===== config.mk =====
export PLATFORM = asap7
export DESIGN_NAME = axil_gpio_regs_flat
export DESIGN_NICKNAME = d
export VERILOG_FILES = /design/src/rtl/axil_gpio_regs_pkg.sv /design/src/rtl/axil_gpio_regs_if.sv /design/src/rtl/axil_gpio_regs_sync2.sv /design/src/rtl/axil_gpio_regs.sv /design/src/flat_wrapper.sv
export SDC_FILE = /design/constraint.sdc
export NUM_CORES = 1
export LEC_CHECK = 0
export ABC_AREA = 1
export BUFFER_PORTS_ARGS = -buffer_cell BUFx2_ASAP7_75t_R
export CAP_MARGIN = 20
export CORE_MARGIN = 1
export CORE_UTILIZATION = 55
export CORNER = BC
export DETAILED_ROUTE_END_ITERATION = 6
export GPL_TIMING_DRIVEN = 0
export PLACE_DENSITY_LB_ADDON = 0.2
export SLEW_MARGIN = 20
export SYNTH_ARGS = -nofsm -noshare
export SYNTH_HDL_FRONTEND = slang
export SYNTH_HIERARCHICAL = 1
export SYNTH_MINIMUM_KEEP_SIZE = 0
export SYNTH_SLANG_ARGS = --single-unit
export TNS_END_PERCENT = 20

===== constraint.sdc =====
# times in ps, capacitances in fF
create_clock -name clk -period 440 [get_ports clk]
set_clock_uncertainty 15 [all_clocks]
set_input_delay 22 -clock clk [delete_from_list [all_inputs] [get_ports clk]]
set_output_delay 22 -clock clk [all_outputs]
set_load 1 [all_outputs]

===== src/rtl/axil_gpio_regs_pkg.sv =====
// Shared AXI-lite response codes and address-decode helper for the GPIO register bank.
package axil_pkg;

    localparam logic [1:0] RESP_OKAY   = 2'b00;
    localparam logic [1:0] RESP_SLVERR = 2'b10;

    function automatic int idx_width(input int addr_width);
        return (addr_width > 2) ? (addr_width - 2) : 1;
    endfunction

endpackage


===== src/rtl/axil_gpio_regs_if.sv =====
// AXI-lite slave bus bundle for the GPIO register bank.
interface axil_gpio_regs_if #(
    parameter int ADDR_WIDTH = 4,
    parameter int DATA_WIDTH = 32
);
    logic [ADDR_WIDTH-1:0]   awaddr;
    logic                    awvalid;
    logic                    awready;
    logic [DATA_WIDTH-1:0]   wdata;
    logic [DATA_WIDTH/8-1:0] wstrb;
    logic                    wvalid;
    logic                    wready;
    logic [1:0]              bresp;
    logic                    bvalid;
    logic                    bready;
    logic [ADDR_WIDTH-1:0]   araddr;
    logic                    arvalid;
    logic                    arready;
    logic [DATA_WIDTH-1:0]   rdata;
    logic [1:0]              rresp;
    logic                    rvalid;
    logic                    rready;

    modport master (
        output awaddr, awvalid, wdata, wstrb, wvalid, bready, araddr, arvalid, rready,
        input  awready, wready, bresp, bvalid, arready, rdata, rresp, rvalid
    );

    modport slave (
        input  awaddr, awvalid, wdata, wstrb, wvalid, bready, araddr, arvalid, rready,
        output awready, wready, bresp, bvalid, arready, rdata, rresp, rvalid
    );
endinterface


===== src/rtl/axil_gpio_regs_sync2.sv =====
// Two-flop synchroniser bringing asynchronous status words into the clk domain.
module sync2 #(
    parameter int WIDTH = 1
) (
    input  logic             clk,
    input  logic             rst_n,
    input  logic [WIDTH-1:0] d_i,
    output logic [WIDTH-1:0] q_o
);
    logic [WIDTH-1:0] meta_q;
    logic [WIDTH-1:0] sync_q;

    // Metastability filter chain.
    always_ff @(posedge clk or negedge rst_n) begin
        if (!rst_n) begin
            meta_q <= {WIDTH{1'b0}};
            sync_q <= {WIDTH{1'b0}};
        end else begin
            meta_q <= d_i;
            sync_q <= meta_q;
        end
    end

    assign q_o = sync_q;
endmodule


===== src/rtl/axil_gpio_regs.sv =====
// AXI-lite register bank: NUM_OUT read/write control words and NUM_IN synchronised status words.
module axil_gpio_regs
    import axil_pkg::*;
#(
    parameter int DATA_WIDTH = 32,
    parameter int ADDR_WIDTH = 4,
    parameter int NUM_OUT    = 2,
    parameter int NUM_IN     = 1,
    parameter logic [DATA_WIDTH-1:0] RESET_VAL = {DATA_WIDTH{1'b0}}
) (
    input  logic                          clk,
    input  logic                          resetn,
    axil_gpio_regs_if.slave               s_axil,
    output logic [NUM_OUT*DATA_WIDTH-1:0] gpio_out,
    input  logic [((NUM_IN > 0) ? NUM_IN : 1)*DATA_WIDTH-1:0] gpio_in
);
    localparam int IDX_W    = idx_width(ADDR_WIDTH);
    localparam int NB       = DATA_WIDTH / 8;
    localparam int IN_SLOTS = (NUM_IN > 0) ? NUM_IN : 1;

    logic                  aw_held_q, w_held_q, bvalid_q, rvalid_q;
    logic [ADDR_WIDTH-1:0] aw_addr_q;
    logic [DATA_WIDTH-1:0] w_data_q, rdata_q;
    logic [NB-1:0]         w_strb_q;
    logic [1:0]            bresp_q, rresp_q;
    logic [DATA_WIDTH-1:0] regs_q [NUM_OUT];
    logic [DATA_WIDTH-1:0] regs_d [NUM_OUT];
    logic [DATA_WIDTH-1:0] in_sync_s [IN_SLOTS];

    logic                  awready_s, wready_s, arready_s;
    logic                  aw_hs_s, w_hs_s, ar_hs_s, commit_s, wr_err_s, rd_hit_s;
    logic [ADDR_WIDTH-1:0] wr_addr_s;
    logic [DATA_WIDTH-1:0] wr_data_s, rd_data_s;
    logic [NB-1:0]         wr_strb_s;
    logic [IDX_W-1:0]      wr_word_s, rd_word_s;
    int                    wr_idx_s, rd_idx_s;

    assign awready_s = ~aw_held_q & ~bvalid_q;
    assign wready_s  = ~w_held_q & ~bvalid_q;
    assign arready_s = ~rvalid_q;
    assign aw_hs_s   = s_axil.awvalid & awready_s;
    assign w_hs_s    = s_axil.wvalid & wready_s;
    assign ar_hs_s   = s_axil.arvalid & arready_s;
    // Commit once both halves are present, whether held from earlier or arriving now.
    assign commit_s  = (aw_held_q | aw_hs_s) & (w_held_q | w_hs_s) & ~bvalid_q;

    assign wr_addr_s = aw_held_q ? aw_addr_q : s_axil.awaddr;
    assign wr_data_s = w_held_q ? w_data_q : s_axil.wdata;
    assign wr_strb_s = w_held_q ? w_strb_q : s_axil.wstrb;
    assign wr_word_s = wr_addr_s[ADDR_WIDTH-1:2];
    assign rd_word_s = s_axil.araddr[ADDR_WIDTH-1:2];
    assign wr_idx_s  = 32'(wr_word_s);
    assign rd_idx_s  = 32'(rd_word_s);
    assign wr_err_s  = (wr_idx_s >= NUM_OUT);

    assign s_axil.awready = awready_s;
    assign s_axil.wready  = wready_s;
    assign s_axil.arready = arready_s;
    assign s_axil.bvalid  = bvalid_q;
    assign s_axil.bresp   = bresp_q;
    assign s_axil.rvalid  = rvalid_q;
    assign s_axil.rresp   = rresp_q;
    assign s_axil.rdata   = rdata_q;

    genvar gi;
    generate
        for (gi = 0; gi < NUM_OUT; gi++) begin : g_out
            assign gpio_out[gi*DATA_WIDTH +: DATA_WIDTH] = regs_q[gi];
        end
        if (NUM_IN > 0) begin : g_in
            for (gi = 0; gi < NUM_IN; gi++) begin : g_sync
                sync2 #(.WIDTH(DATA_WIDTH)) u_sync2 (
                    .clk   (clk),
                    .rst_n (resetn),
                    .d_i   (gpio_in[gi*DATA_WIDTH +: DATA_WIDTH]),
                    .q_o   (in_sync_s[gi])
                );
            end
        end else begin : g_no_in
            assign in_sync_s[0] = {DATA_WIDTH{1'b0}};
        end
    endgenerate

    // Byte-lane merge of the committing write into the addressed output register.
    always_comb begin
        for (int i = 0; i < NUM_OUT; i++) begin
            regs_d[i] = regs_q[i];
            for (int b = 0; b < NB; b++) begin
                regs_d[i][8*b +: 8] = (commit_s && (wr_idx_s == i) && wr_strb_s[b]) ?
                                      wr_data_s[8*b +: 8] : regs_q[i][8*b +: 8];
            end
        end
    end

    // Read decode as a one-hot OR mux; no hit means unmapped.
    always_comb begin
        rd_data_s = {DATA_WIDTH{1'b0}};
        rd_hit_s  = 1'b0;
        for (int i = 0; i < NUM_OUT; i++) begin
            rd_data_s = rd_data_s | ({DATA_WIDTH{rd_idx_s == i}} & regs_q[i]);
            rd_hit_s  = rd_hit_s | (rd_idx_s == i);
        end
        for (int i = 0; i < NUM_IN; i++) begin
            rd_data_s = rd_data_s | ({DATA_WIDTH{rd_idx_s == (NUM_OUT + i)}} & in_sync_s[i]);
            rd_hit_s  = rd_hit_s | (rd_idx_s == (NUM_OUT + i));
        end
    end

    // Write channel: hold flags, response and register state.
    always_ff @(posedge clk or negedge resetn) begin
        if (!resetn) begin
            aw_held_q <= 1'b0;
            w_held_q  <= 1'b0;
            aw_addr_q <= {ADDR_WIDTH{1'b0}};
            w_data_q  <= {DATA_WIDTH{1'b0}};
            w_strb_q  <= {NB{1'b0}};
            bvalid_q  <= 1'b0;
            bresp_q   <= RESP_OKAY;
            for (int i = 0; i < NUM_OUT; i++) regs_q[i] <= RESET_VAL;
        end else begin
            aw_held_q <= ~commit_s & (aw_held_q | aw_hs_s);
            w_held_q  <= ~commit_s & (w_held_q | w_hs_s);
            if (aw_hs_s) aw_addr_q <= s_axil.awaddr;
            else         aw_addr_q <= aw_addr_q;
            if (w_hs_s) begin
                w_data_q <= s_axil.wdata;
                w_strb_q <= s_axil.wstrb;
            end else begin
                w_data_q <= w_data_q;
                w_strb_q <= w_strb_q;
            end
            if (commit_s) begin
                bvalid_q <= 1'b1;
                bresp_q  <= wr_err_s ? RESP_SLVERR : RESP_OKAY;
            end else if (bvalid_q && s_axil.bready) begin
                bvalid_q <= 1'b0;
            end else begin
                bvalid_q <= bvalid_q;
            end
            for (int i = 0; i < NUM_OUT; i++) regs_q[i] <= regs_d[i];
        end
    end

    // Read channel: single outstanding response, data captured at the AR handshake.
    always_ff @(posedge clk or negedge resetn) begin
        if (!resetn) begin
            rvalid_q <= 1'b0;
            rdata_q  <= {DATA_WIDTH{1'b0}};
            rresp_q  <= RESP_OKAY;
        end else if (ar_hs_s) begin
            rvalid_q <= 1'b1;
            rdata_q  <= rd_data_s;
            rresp_q  <= rd_hit_s ? RESP_OKAY : RESP_SLVERR;
        end else if (rvalid_q && s_axil.rready) begin
            rvalid_q <= 1'b0;
        end else begin
            rvalid_q <= rvalid_q;
        end
    end
endmodule


===== src/flat_wrapper.sv =====
// flat-port wrapper written by rule: the top's interface ports become plain ports
module axil_gpio_regs_flat import axil_pkg::*;
#(
    parameter int DATA_WIDTH = 32,
    parameter int ADDR_WIDTH = 4,
    parameter int NUM_OUT    = 2,
    parameter int NUM_IN     = 1,
    parameter logic [DATA_WIDTH-1:0] RESET_VAL = {DATA_WIDTH{1'b0}}
)
  (clk, resetn, gpio_out, gpio_in, s_axil_awaddr, s_axil_awvalid, s_axil_wdata, s_axil_wstrb, s_axil_wvalid, s_axil_bready, s_axil_araddr, s_axil_arvalid, s_axil_rready, s_axil_awready, s_axil_wready, s_axil_bresp, s_axil_bvalid, s_axil_arready, s_axil_rdata, s_axil_rresp, s_axil_rvalid);
  axil_gpio_regs_if #(.ADDR_WIDTH(ADDR_WIDTH), .DATA_WIDTH(DATA_WIDTH)) s_axil_i ();
  input  logic clk;
  input  logic resetn;
  output logic [NUM_OUT*DATA_WIDTH-1:0] gpio_out;
  input  logic [((NUM_IN > 0) ? NUM_IN : 1)*DATA_WIDTH-1:0] gpio_in;
  input wire logic [$bits(s_axil_i.awaddr)-1:0] s_axil_awaddr;
  input wire logic [$bits(s_axil_i.awvalid)-1:0] s_axil_awvalid;
  input wire logic [$bits(s_axil_i.wdata)-1:0] s_axil_wdata;
  input wire logic [$bits(s_axil_i.wstrb)-1:0] s_axil_wstrb;
  input wire logic [$bits(s_axil_i.wvalid)-1:0] s_axil_wvalid;
  input wire logic [$bits(s_axil_i.bready)-1:0] s_axil_bready;
  input wire logic [$bits(s_axil_i.araddr)-1:0] s_axil_araddr;
  input wire logic [$bits(s_axil_i.arvalid)-1:0] s_axil_arvalid;
  input wire logic [$bits(s_axil_i.rready)-1:0] s_axil_rready;
  output wire logic [$bits(s_axil_i.awready)-1:0] s_axil_awready;
  output wire logic [$bits(s_axil_i.wready)-1:0] s_axil_wready;
  output wire logic [$bits(s_axil_i.bresp)-1:0] s_axil_bresp;
  output wire logic [$bits(s_axil_i.bvalid)-1:0] s_axil_bvalid;
  output wire logic [$bits(s_axil_i.arready)-1:0] s_axil_arready;
  output wire logic [$bits(s_axil_i.rdata)-1:0] s_axil_rdata;
  output wire logic [$bits(s_axil_i.rresp)-1:0] s_axil_rresp;
  output wire logic [$bits(s_axil_i.rvalid)-1:0] s_axil_rvalid;
  assign s_axil_i.awaddr = s_axil_awaddr;
  assign s_axil_i.awvalid = s_axil_awvalid;
  assign s_axil_i.wdata = s_axil_wdata;
  assign s_axil_i.wstrb = s_axil_wstrb;
  assign s_axil_i.wvalid = s_axil_wvalid;
  assign s_axil_i.bready = s_axil_bready;
  assign s_axil_i.araddr = s_axil_araddr;
  assign s_axil_i.arvalid = s_axil_arvalid;
  assign s_axil_i.rready = s_axil_rready;
  assign s_axil_awready = s_axil_i.awready;
  assign s_axil_wready = s_axil_i.wready;
  assign s_axil_bresp = s_axil_i.bresp;
  assign s_axil_bvalid = s_axil_i.bvalid;
  assign s_axil_arready = s_axil_i.arready;
  assign s_axil_rdata = s_axil_i.rdata;
  assign s_axil_rresp = s_axil_i.rresp;
  assign s_axil_rvalid = s_axil_i.rvalid;
  axil_gpio_regs #(.DATA_WIDTH(DATA_WIDTH), .ADDR_WIDTH(ADDR_WIDTH), .NUM_OUT(NUM_OUT), .NUM_IN(NUM_IN), .RESET_VAL(RESET_VAL)) u_core (.clk(clk), .resetn(resetn), .s_axil(s_axil_i), .gpio_out(gpio_out), .gpio_in(gpio_in));
endmodule

## Yosys cells after proc, flatten, opt, wreduce, memory -nomap -nowiden

Index checks and enable logic that the tools add are counted.

| word-level totals | value |
|---|---|
| bits in registers | 208 |
| input bits | 83 |
| output and inout port bits | 105 |
| logic and storage cells | 72 |

| operators by class | value |
|---|---|
| magnitude comparators | 1 |
| equality and inequality tests | 3 |
| multiplexer cells | 9 |
| bitwise logic cells | 23 |
| reduce and logical (&&, ||, !) cells | 16 |

Operators with widths:

| operator | count |
|---|---|
| $and A32 B32 Y32 | 3 |
| $logic_not A32 Y1 | 2 |
| $or A32 B32 Y32 | 2 |
| $mux W32 | 1 |
| $logic_and A1 B1 Y1 | 12 |
| $and A1 B1 Y1 | 9 |
| $mux W4 | 2 |
| $eq A2 B2 Y1 const B | 3 |
| $not A1 Y1 | 5 |
| $mux W1 | 4 |
| $mux W2 | 2 |
| $or A1 B1 Y1 | 4 |
| $reduce_bool A2 Y1 | 2 |
| $ge A2 B2 Y1 const B | 1 |

## Depth between registers and ports, before layout

Gate-level depths: netlist (run 1).

| depth | value |
|---|---|
| depth after elaboration | 8 |
| gate-level depth with buffers | 9 |
| mapped depth without buffers | 7 |

## Cells and area by module

The synthesis (run 1) kept the hierarchy.

Modules (own cells, without submodules):

| module | times used | cells an instance | area each (µm²) | sequential area each (µm²) |
|---|---|---|---|---|
| axil_gpio_regs | 1 | 787 | 116.509 | 53.071 |
| sync2 | 1 | 129 | 28.970 | 24.261 |

## Worst setup path before layout (run 1)

Ideal clock, no wire load.

| timing | value |
|---|---|
| path type | register to register |
| start point | reg u_core.w_held_q |
| end point | reg u_core.regs_q (netlist bit u_core/gpio_out[32]) |
| setup time | 15.0 ps |
| arrival time | 172.8 ps |
| required time | 410.0 ps |
| path slack | 237.2 ps |
| cell stages (with the launch flop) | 9 |
| path buffers | 3 |
| clock period less this slack | 202.8 ps |
| path through | DFFASRHQNx1 -> BUFx6f -> NAND2x1 -> OAI21x1 -> BUFx6f -> INVx3 -> BUFx3 -> OAI21x1 -> NAND2x1 |

| on the way | value |
|---|---|
| longest elaborated chain between the ends | 8 |
| elaborated cells between the ends (all ways) | 10 |
| classes of those cells | 2 x mux; 6 x bitwise; 2 x reduce/logical |

Ends and longest elaborated chain:

| element | line | RTL |
|---|---|---|
| start, declared | axil_gpio_regs.sv:21 | `logic aw_held_q, w_held_q, bvalid_q, rvalid_q;` |
| start signal, assigned | axil_gpio_regs.sv:122 | `w_held_q <= ~commit_s & (w_held_q \| w_hs_s);` |
| $not A1 Y1 | axil_gpio_regs.sv:39 | `assign wready_s = ~w_held_q & ~bvalid_q;` |
| $and A1 B1 Y1 | axil_gpio_regs.sv:39 |  |
| $and A1 B1 Y1 | axil_gpio_regs.sv:42 | `assign w_hs_s = s_axil.wvalid & wready_s;` |
| $or A1 B1 Y1 | axil_gpio_regs.sv:45 | `assign commit_s = (aw_held_q \| aw_hs_s) & (w_held_q \| w_hs_s) & ~bvalid_q;` |
| $and A1 B1 Y1 (2 in a row) | axil_gpio_regs.sv:45 |  |
| $logic_and A1 B1 Y1 (2 in a row) | axil_gpio_regs.sv:89 | `regs_d[i][8*b +: 8] = (commit_s && (wr_idx_s == i) && wr_strb_s[b]) ?` |
| end, declared | axil_gpio_regs.sv:26 | `logic [DATA_WIDTH-1:0] regs_q [NUM_OUT];` |

Several ways; a longest one is shown, not always the timed one.
A chain may end at the register's enable or synchronous reset.

## Worst setup path after layout (run 1)

| timing | value |
|---|---|
| start point | reg u_core.w_held_q |
| end point | out s_axil_wready |

| on the way | value |
|---|---|
| longest elaborated chain between the ends | 2 |

Ends and longest elaborated chain:

| element | line | RTL |
|---|---|---|
| $not A1 Y1 | axil_gpio_regs.sv:39 |  |
| $and A1 B1 Y1 | axil_gpio_regs.sv:39 |  |
| end, declared | flat_wrapper.sv:26 | `output wire logic [$bits(s_axil_i.wready)-1:0] s_axil_wready;` |

Every way passes these cells.

==> results of run 1 <==
[power groups by stage]
stage | combinational (µW) | clock [µW] | sequential [µW]
after floorplan | 1060 | 0 | 1040
after global placement | 1370 | 0 | 1060
after detailed placement | 1380 | 0 | 1050
after CTS | 1520 | 637 | 1040
after global routing | 1640 | 660 | 1050
final | 1570 | 641 | 1040
[state kept, by name, summed over array words and instances, names as in the netlist]
signal / flops
u_core/gpio_out: 64
u_core/g_in.g_sync.u_sync2/meta_q: 32
u_core/g_in.g_sync.u_sync2/q_o: 32
u_core/s_axil.rdata: 32
u_core/w_data_q: 32
u_core/w_strb_q: 4
u_core/aw_addr_q: 2
u_core/aw_held_q: 1
u_core/s_axil.bresp: 1
u_core/s_axil.bvalid: 1
u_core/s_axil.rresp: 1
u_core/s_axil.rvalid: 1
u_core/w_held_q: 1
[critical path, stage by stage (launching register included)]
cell and delay (ps):
DFFASRHQNx1 59, BUFx6f 25, BUFx3 25, BUFx2 30
AND2x2 21, BUFx2 14
[cell type report]
type                            instances  area [µm²]  area share (%)
Tap cell                              118       3.441           1.643
Timing Repair Buffer                  601       44.85           21.42
Clock buffer                           41       6.619           3.161
Sequential cell                       204       77.33           36.93
Inverter                              176       9.710           4.637
Clock inverter                          2      0.1458         0.06962
Multi-Input combinational cell        474       51.86           24.76
Buffer                                 59       6.444           3.077
Tie cell                              206       9.010           4.303
[worst paths after layout]
check | startpoint | to | slack (ps)
min | s_axil_araddr[3] | u_core/s_axil.rdata[31]$_DFFE_PN0P_ | 4
max in group asynchronous | resetn | u_core/gpio_out[26]$_DFFE_PN0P_ | 306
max reg2reg | u_core/w_held_q$_DFF_PN0_ | u_core/w_data_q[20]$_DFFE_PN0P_ | 206
max | u_core/w_held_q$_DFF_PN0_ | s_axil_wready | 153
min reg2reg | u_core/g_in.g_sync[0].u_sync2/meta_q[13]$_DFF_PN0_ | u_core/g_in.g_sync[0].u_sync2/q_o[13]$_DFF_PN0_ | 18
min in group asynchronous | resetn | u_core/g_in.g_sync[0].u_sync2/q_o[17]$_DFF_PN0_ | 15
[logic make-up (layout without fill, tap and decap cells)]
| kind of cell | after synthesis | count (layout) | share of synthesized area (%) |
|---|---|---|---|
| DFF | 204 | 204 | 53.16 |
| AOI/OAI and AO/OA | 243 | 243 | 18.35 |
| other | 3 | 206 | 0.09020 |
| buffers and inverters | 235 | 879 | 11.10 |
| and+or+nand+nor | 231 | 231 | 17.30 |
[per-stage QoR]
stage / instances / power (µW)
6_report: 1881 / 3255
5_1_grt: 1881 / 3345
4_1_cts: 1756 / 3200
3_5_place_dp: 1420 / 2436
3_3_place_gp: 1418 / 2423
2_1_floorplan: 1119 / 2105
[cells in the mapped netlist]
cell	number	share of area, %
DFFASRHQNx1	204	53
INVx1	106	3.2
AO21x1	104	6.3
NOR2x1	82	4.9
NAND2x1	73	4.4
OAI21x1	72	5.8
INVx3	66	3.3
NAND3x1	64	7.1
BUFx2	34	1.7
AO22x1	32	2.9
OA22x2	32	3.2
BUFx6f	12	1.2
BUFx12f	6	1.1
BUFx3	6	0.36
AND2x2	4	0.24
AND3x1	3	0.18
INVx2	3	0.12
NAND2x2	3	0.30
AOI21x1	2	0.16
NOR2x2	2	0.20
TIEHIx1	2	0.060
BUFx4f	1	0.080
INVx4	1	0.060
OA21x2	1	0.070
TIELOx1	1	0.030
[metal layers]
layer  vias up  wire length, µm  share of wire (%)  GRT usage [%]
M4         165              456                 12          3.204
M2        6493             1195                 31          27.84
M1        4353                -                  -              -
M7           -                1              0.026              0
M6           2                0                  0              0
M3         932             2069                 53          28.04
M5           2              154                4.0          2.987
[cell usage in the layout, fill, tap and decap left out, drive strengths merged]
cell type | netlist | layout
AND2 | 4 | 4
AND3 | 3 | 3
AO21 | 104 | 104
AO22 | 32 | 32
AOI21 | 2 | 2
BUF | 59 | 701
DFFASRHQN | 204 | 204
INV | 176 | 178
NAND2 | 76 | 76
NAND3 | 64 | 64
NOR2 | 84 | 84
OA21 | 1 | 1
OA22 | 32 | 32
OAI21 | 72 | 72
TIEHI | 2 | 204
TIELO | 1 | 2
==> metrics.md, run 1 <==
| Metric | Value |
|---|---|
| Comb power frac | `48.3%` |
| Avg WL per Cell | `2.061 µm` |
| Sequential fraction of the synthesis area | `53.16%` |
| Longest Clk Path Bufs | `3` |
| Sw power | `1269 µW` |
| Remaining routing DRC violations | `0` |
| Largest net degree at the start of global routing | `72` |
| Number of global-route vias before repair | `10.60k` |
| DP HPWL | `2303 µm` |
| Yosys reg bits | `204` |
| Aggregate negative setup slack | `0 ps` |
| TritonCTS clock tree | `done` |
| Period utilisation layout | `65.12%` |
| # hold bufs at CTS | `293` |
| Setup Buffers After CTS | `0` |
| PD cells | `15,540 nW/µm²` |
| Gr ovfl total | `0` |
| P_int | `1986 µW` |
| Core ar. | `258.1 µm²` |
| Clock latency on the worst-skew pair | `71 ps` |
| Mapped Area | `145.5 µm²` |
| Ant diodes | `0` |
| Starting DRC count in detailed routing | `340` |
| Clock slew at reported path FFs | `13 ps` |
| Post-synthesis cell count | `916` |
| Clock Power Share | `19.7%` |
| Root Driver | `BUFx4` |
| Avg Cell Area, Syn | `0.1588 µm²` |
| Dpl cell area | `171.7 µm²` |
| # IOs | `188` |
| Fin area | `209.4 µm²` |
| Number of cell rows | `59` |
| DRT Pass-1 Iters | `6` |
| Hold depth | `5` |
| Final ANT Viol Nets | `0` |
| Lkg Pwr | `0.09773 µW` |
| Setup crit end kind | `primary output` |
| Sw Share | `38.99%` |
| Clock sink count | `204` |
| Pre-CTS setup slack | `219.6 ps` |
| Finished Core Util | `81.15%` |
| Share of cells above drive strength 1 | `46.23%` |
| Netlist cell types | `25` |
| CTS H-tree depth | `1` |
| Final Hold Fails | `0` |
| Yosys warns | `34` |
| Maxcap violations | `0` |
| Via Count | `11.95k` |
| R2r worst-path depth | `7` |
| Worst path required time | `403 ps` |
| Peak Freq | `3490 MHz` |
| RSZ-0062 raised after global routing | `no` |
| First-pass GRT wire length | `5529 µm` |
| Worst slew margin | `50.43%` |
| Slew Limit Fails | `0` |
| WL final | `3877 µm` |
| Layout overhead on the synthesized area | `43.95%` |
| Fillcell total | `1,083` |
| Status | `finished, final reports clean` |
| Initial core utilization | `56.37%` |
| Startpoint Class | `register` |
| VDD IR max | `0.006684 V` |
| GP Congestion | `0.5759` |
| Maximum fanout along the worst path | `10` |
| DIE WIDTH | `18.26 µm` |
| WS Path Type | `register to primary output` |
| CP arrival | `250 ps` |
| Die span in y | `18.26 µm` |
| Num CTS Buffers | `24` |
| Final setup margin | `153.5 ps` |
| Via-to-Cell Ratio | `6.351` |
| Worst Tran Pin Value | `158.6 ps` |
| Total track usage | `12.74%` |
| Share of power burned in registers | `32.0%` |
| Nets | `1,829` |
| Area of the die | `333.5 µm²` |
| Final setup violation count | `0` |
| CTS-repair resized insts | `0` |
| Hold WC Path Type | `input port to register` |
| IO buf count | `181` |
| Worst Hold Slack | `3.813 ps` |
| Final worst path period need | `286.5 ps` |
Power figures use the tool's default switching activity.
==> inputs of run 2 (changes only) <==
--- a/config.mk
+++ b/config.mk
@@ -9,7 +9,7 @@
 export BUFFER_PORTS_ARGS = -buffer_cell BUFx2_ASAP7_75t_R
 export CAP_MARGIN = 20
 export CORE_MARGIN = 1
-export CORE_UTILIZATION = 55
+export CORE_UTILIZATION = 52
 export CORNER = BC
 export DETAILED_ROUTE_END_ITERATION = 6
 export GPL_TIMING_DRIVEN = 0
==> constraint.sdc (replaced) <==
# times in ps, capacitances in fF
create_clock -name clk -period 230 [get_ports clk]
set_clock_uncertainty 15 [all_clocks]
set_input_delay 11.5 -clock clk [delete_from_list [all_inputs] [get_ports clk]]
set_output_delay 11.5 -clock clk [all_outputs]
set_load 1 [all_outputs]
==> run 2 against run 1 <==
Cell count grew 4.5%. Core utilization shrank 3.1 points. Critical path depth up 5. Register-to-register slack worse by 200 ps. Clock power grew 78%. First-iteration DRC count is 11% lower. Setup slack lost 150 ps. Critical path type is now register to register. Highest routed layer is now M5.
==> metrics.md, run 2 (same netlist as run 1, synthesis figures left out) <==
| Metric | Value |
|---|---|
| Share of power burned in registers | `32.8% (+0.8 points)` |
| Layout overhead on the synthesized area | `47.53%` |
| Sw Share | `39.56% (+0.57 points)` |
| Final setup violation count | `0 (unchanged)` |
| Aggregate negative setup slack | `0 ps (unchanged)` |
| RR Endpoint | `u_core/gpio_out[56]$_DFFE_PN0P_` |
| Die span in y | `18.73 µm (+2.5%)` |
| Post-Layout Cell Count | `1,965 (+4.5%)` |
| Via Count | `12.23k (+2.4%)` |
| DP HPWL | `2421 µm (+5.2%)` |
| Nets | `1,910 (+4.4%)` |
| R2r worst-path depth | `10 (+3)` |
| P_int | `3656 µW (+84%)` |
| Critical Path Max Stage Delay | `42 ps (-17 ps)` |
| WL final | `3916 µm (+1.0%)` |
| Num CTS Buffers | `24 (unchanged)` |
| Finished Core Util | `78.09% (-3.1 points)` |
| Gr ovfl total | `0 (unchanged)` |
| VDD IR max | `0.01321 V (+98%)` |
| Core ar. | `274.8 µm² (+6.5%)` |
| Number of cell rows | `61 (+3.4%)` |
| Most common cell after layout, fill and taps aside | `BUFx2` |
| Ant diodes | `0 (unchanged)` |
| Slew Limit Fails | `0 (unchanged)` |
| Maximum fanout along the worst path | `10 (unchanged)` |
| Dpl cells | `1,425 (+0.35%)` |
| Lkg Pwr | `0.1008 µW (+3.1%)` |
| WS Path Type | `register to register` |
| CP arrival | `276 ps (+26 ps)` |
| Share of cells above drive strength 1 | `48.56% (+2.3 points)` |
| Hold WC Path Type | `input port to async pin` |
| Clock slew at reported path FFs | `11 ps (about the same)` |
| Top delay family on crit path | `buffers and inverters` |
| DRT Pass-1 Iters | `4 (-2)` |
| Clock Power Share | `18.9% (-0.8 points)` |
| Sw power | `2393 µW (+89%)` |
| Final worst path period need | `226.3 ps` |
| Largest net degree at the start of global routing | `75 (+4.2%)` |
| Max FFs per register | `64 (unchanged)` |
| Worst Tran Pin Value | `165.0 ps (+6.337 ps)` |
| Commonest cells after routing, fill and taps aside | `BUFx2, DFFASRHQNx1, TIEHIx1` |
| Worst path required time | `279 ps (-124 ps)` |
| CTS H-tree depth | `1 (unchanged)` |
| Longest Clk Path Bufs | `3 (unchanged)` |
| Worst r2r src | `u_core/s_axil.bvalid$_DFFE_PN0P_` |
| First-pass GRT wire length | `5468 µm (-1.1%)` |
| DIE WIDTH | `18.73 µm (+2.5%)` |
| Reg2Reg Setup Slack | `4 ps (-202 ps)` |
| Most used cell, CP | `BUFx2` |
| Number of global-route vias before repair | `10.74k (+1.3%)` |
| CP max stage cell | `DFFASRHQNx1` |
| Worst slew margin | `48.45% (-2.0 points)` |
| Startpoint Class | `register` |
| Period utilisation layout | `98.40%` |
| Area of the die | `350.7 µm² (+5.1%)` |
| Peak Freq | `4419 MHz` |
| Status | `finished, final reports clean` |
| Comb power frac | `48.3% (about the same)` |
| IO buf count | `181 (unchanged)` |
| Clock latency on the worst-skew pair | `71 ps (about the same)` |
| Via-to-Cell Ratio | `6.223 (-2.0%)` |
| Remaining routing DRC violations | `0 (unchanged)` |
| Total track usage | `12.28% (-0.46 points)` |
| GP Congestion | `0.5686 (-1.3%)` |
| RSZ-0062 raised after global routing | `yes` |
| Maxcap violations | `0 (unchanged)` |
| PD cells | `28,180 nW/µm² (+81%)` |
| Clock sink count | `204 (unchanged)` |
| Initial core utilization | `52.94% (-3.4 points)` |
| Worst path cell trace | `BUFx6f, AOI21x1, BUFx2, INVx2, NAND2x2, NOR2x2, BUFx12f, NAND3x1, BUFx2, NAND2x1` |
| Starting DRC count in detailed routing | `304 (-11%)` |
| Final Hold Fails | `0 (unchanged)` |
| Setup crit end kind | `register` |
| Crit path buffers/inverters | `5 (+1)` |
| TritonCTS clock tree | `done` |
| # IOs | `188 (unchanged)` |
| Avg WL per Cell | `1.993 µm (-3.3%)` |
| Final ANT Viol Nets | `0 (unchanged)` |
| Root Driver | `BUFx4` |
-- run 2: worst max-delay path by stage --
stage / startpoint / end / slack [ps] / cells past startpoint
6_report: u_core/s_axil.bvalid$_DFFE_PN0P_ / u_core/gpio_out[56]$_DFFE_PN0P_ / 4 / 10
3_5_place_dp: u_core/w_held_q$_DFF_PN0_ / u_core/gpio_out[34]$_DFFE_PN0P_ / 11 / 8
3_3_place_gp: resetn / u_core/g_in.g_sync[0].u_sync2/q_o[2]$_DFF_PN0_ / -68 / 1
4_1_cts: u_core/s_axil.bvalid$_DFFE_PN0P_ / u_core/gpio_out[3]$_DFFE_PN0P_ / 5 / 10
2_1_floorplan: u_core/w_held_q$_DFF_PN0_ / u_core/gpio_out[32]$_DFFE_PN0P_ / 27 / 8
5_1_grt: u_core/s_axil.bvalid$_DFFE_PN0P_ / u_core/gpio_out[3]$_DFFE_PN0P_ / -2 / 10
-- run 2: through the flow --
stage	setup WS (ps)	power, µW	instance area (µm²)	hold WS [ps]
2_1_floorplan	27.20	4026	154.4	-20.40
3_3_place_gp	-68.30	4641	171.1	-2.472
3_5_place_dp	10.97	4667	172.1	-2.388
4_1_cts	4.768	5928	199.8	-56.01
5_1_grt	-1.763	6219	214.6	0.2408
6_report	3.682	6049	214.6	0.3733
-- run 2: area by class of cell --
class	count	area [µm²]
flip-flops and latches	204	77.33
tie cells	206	9.010
clock buffers	41	6.094
fillers	1248	60.20
inverters	176	9.710
repair buffers	684	50.67
well taps	122	3.558
clock inverters	1	0.07290
multi-input cells	474	51.86
plain buffers	57	6.313
-- run 2: routing by layer --
metal	routed length, µm	up-vias	global-route usage, %
M4	462	147	2.754
M5	140	0	2.548
M1	-	4514	-
M2	1170	6575	26.68
M7	0	-	0
M6	0	0	0
M3	2142	993	27.82
-- run 2: timing repair --
item	4_1_cts	5_1_grt
hold endpoints to repair	314	68
hold buffers	296	203
resized for setup	0	1
pin swaps	0	1
setup endpoints to repair	1	14
setup buffers	1	0
-- run 2: power by group through the flow --
stage          logic (µW)  registers, µW  clock network (µW)
2_1_floorplan        2030           1990                   0
3_3_place_gp         2620           2020                   0
3_5_place_dp         2660           2010                   0
4_1_cts              2810           1980                1140
5_1_grt              3030           2000                1180
6_report             2920           1990                1140
-- run 2: worst reg2reg max path: cells and delay by family, from the launching register on --
kind	cells	stage delay (ps)
and+or+nand+nor	4	64
buffers and inverters	5	87
DFF	1	42
AOI/OAI and AO/OA	1	12
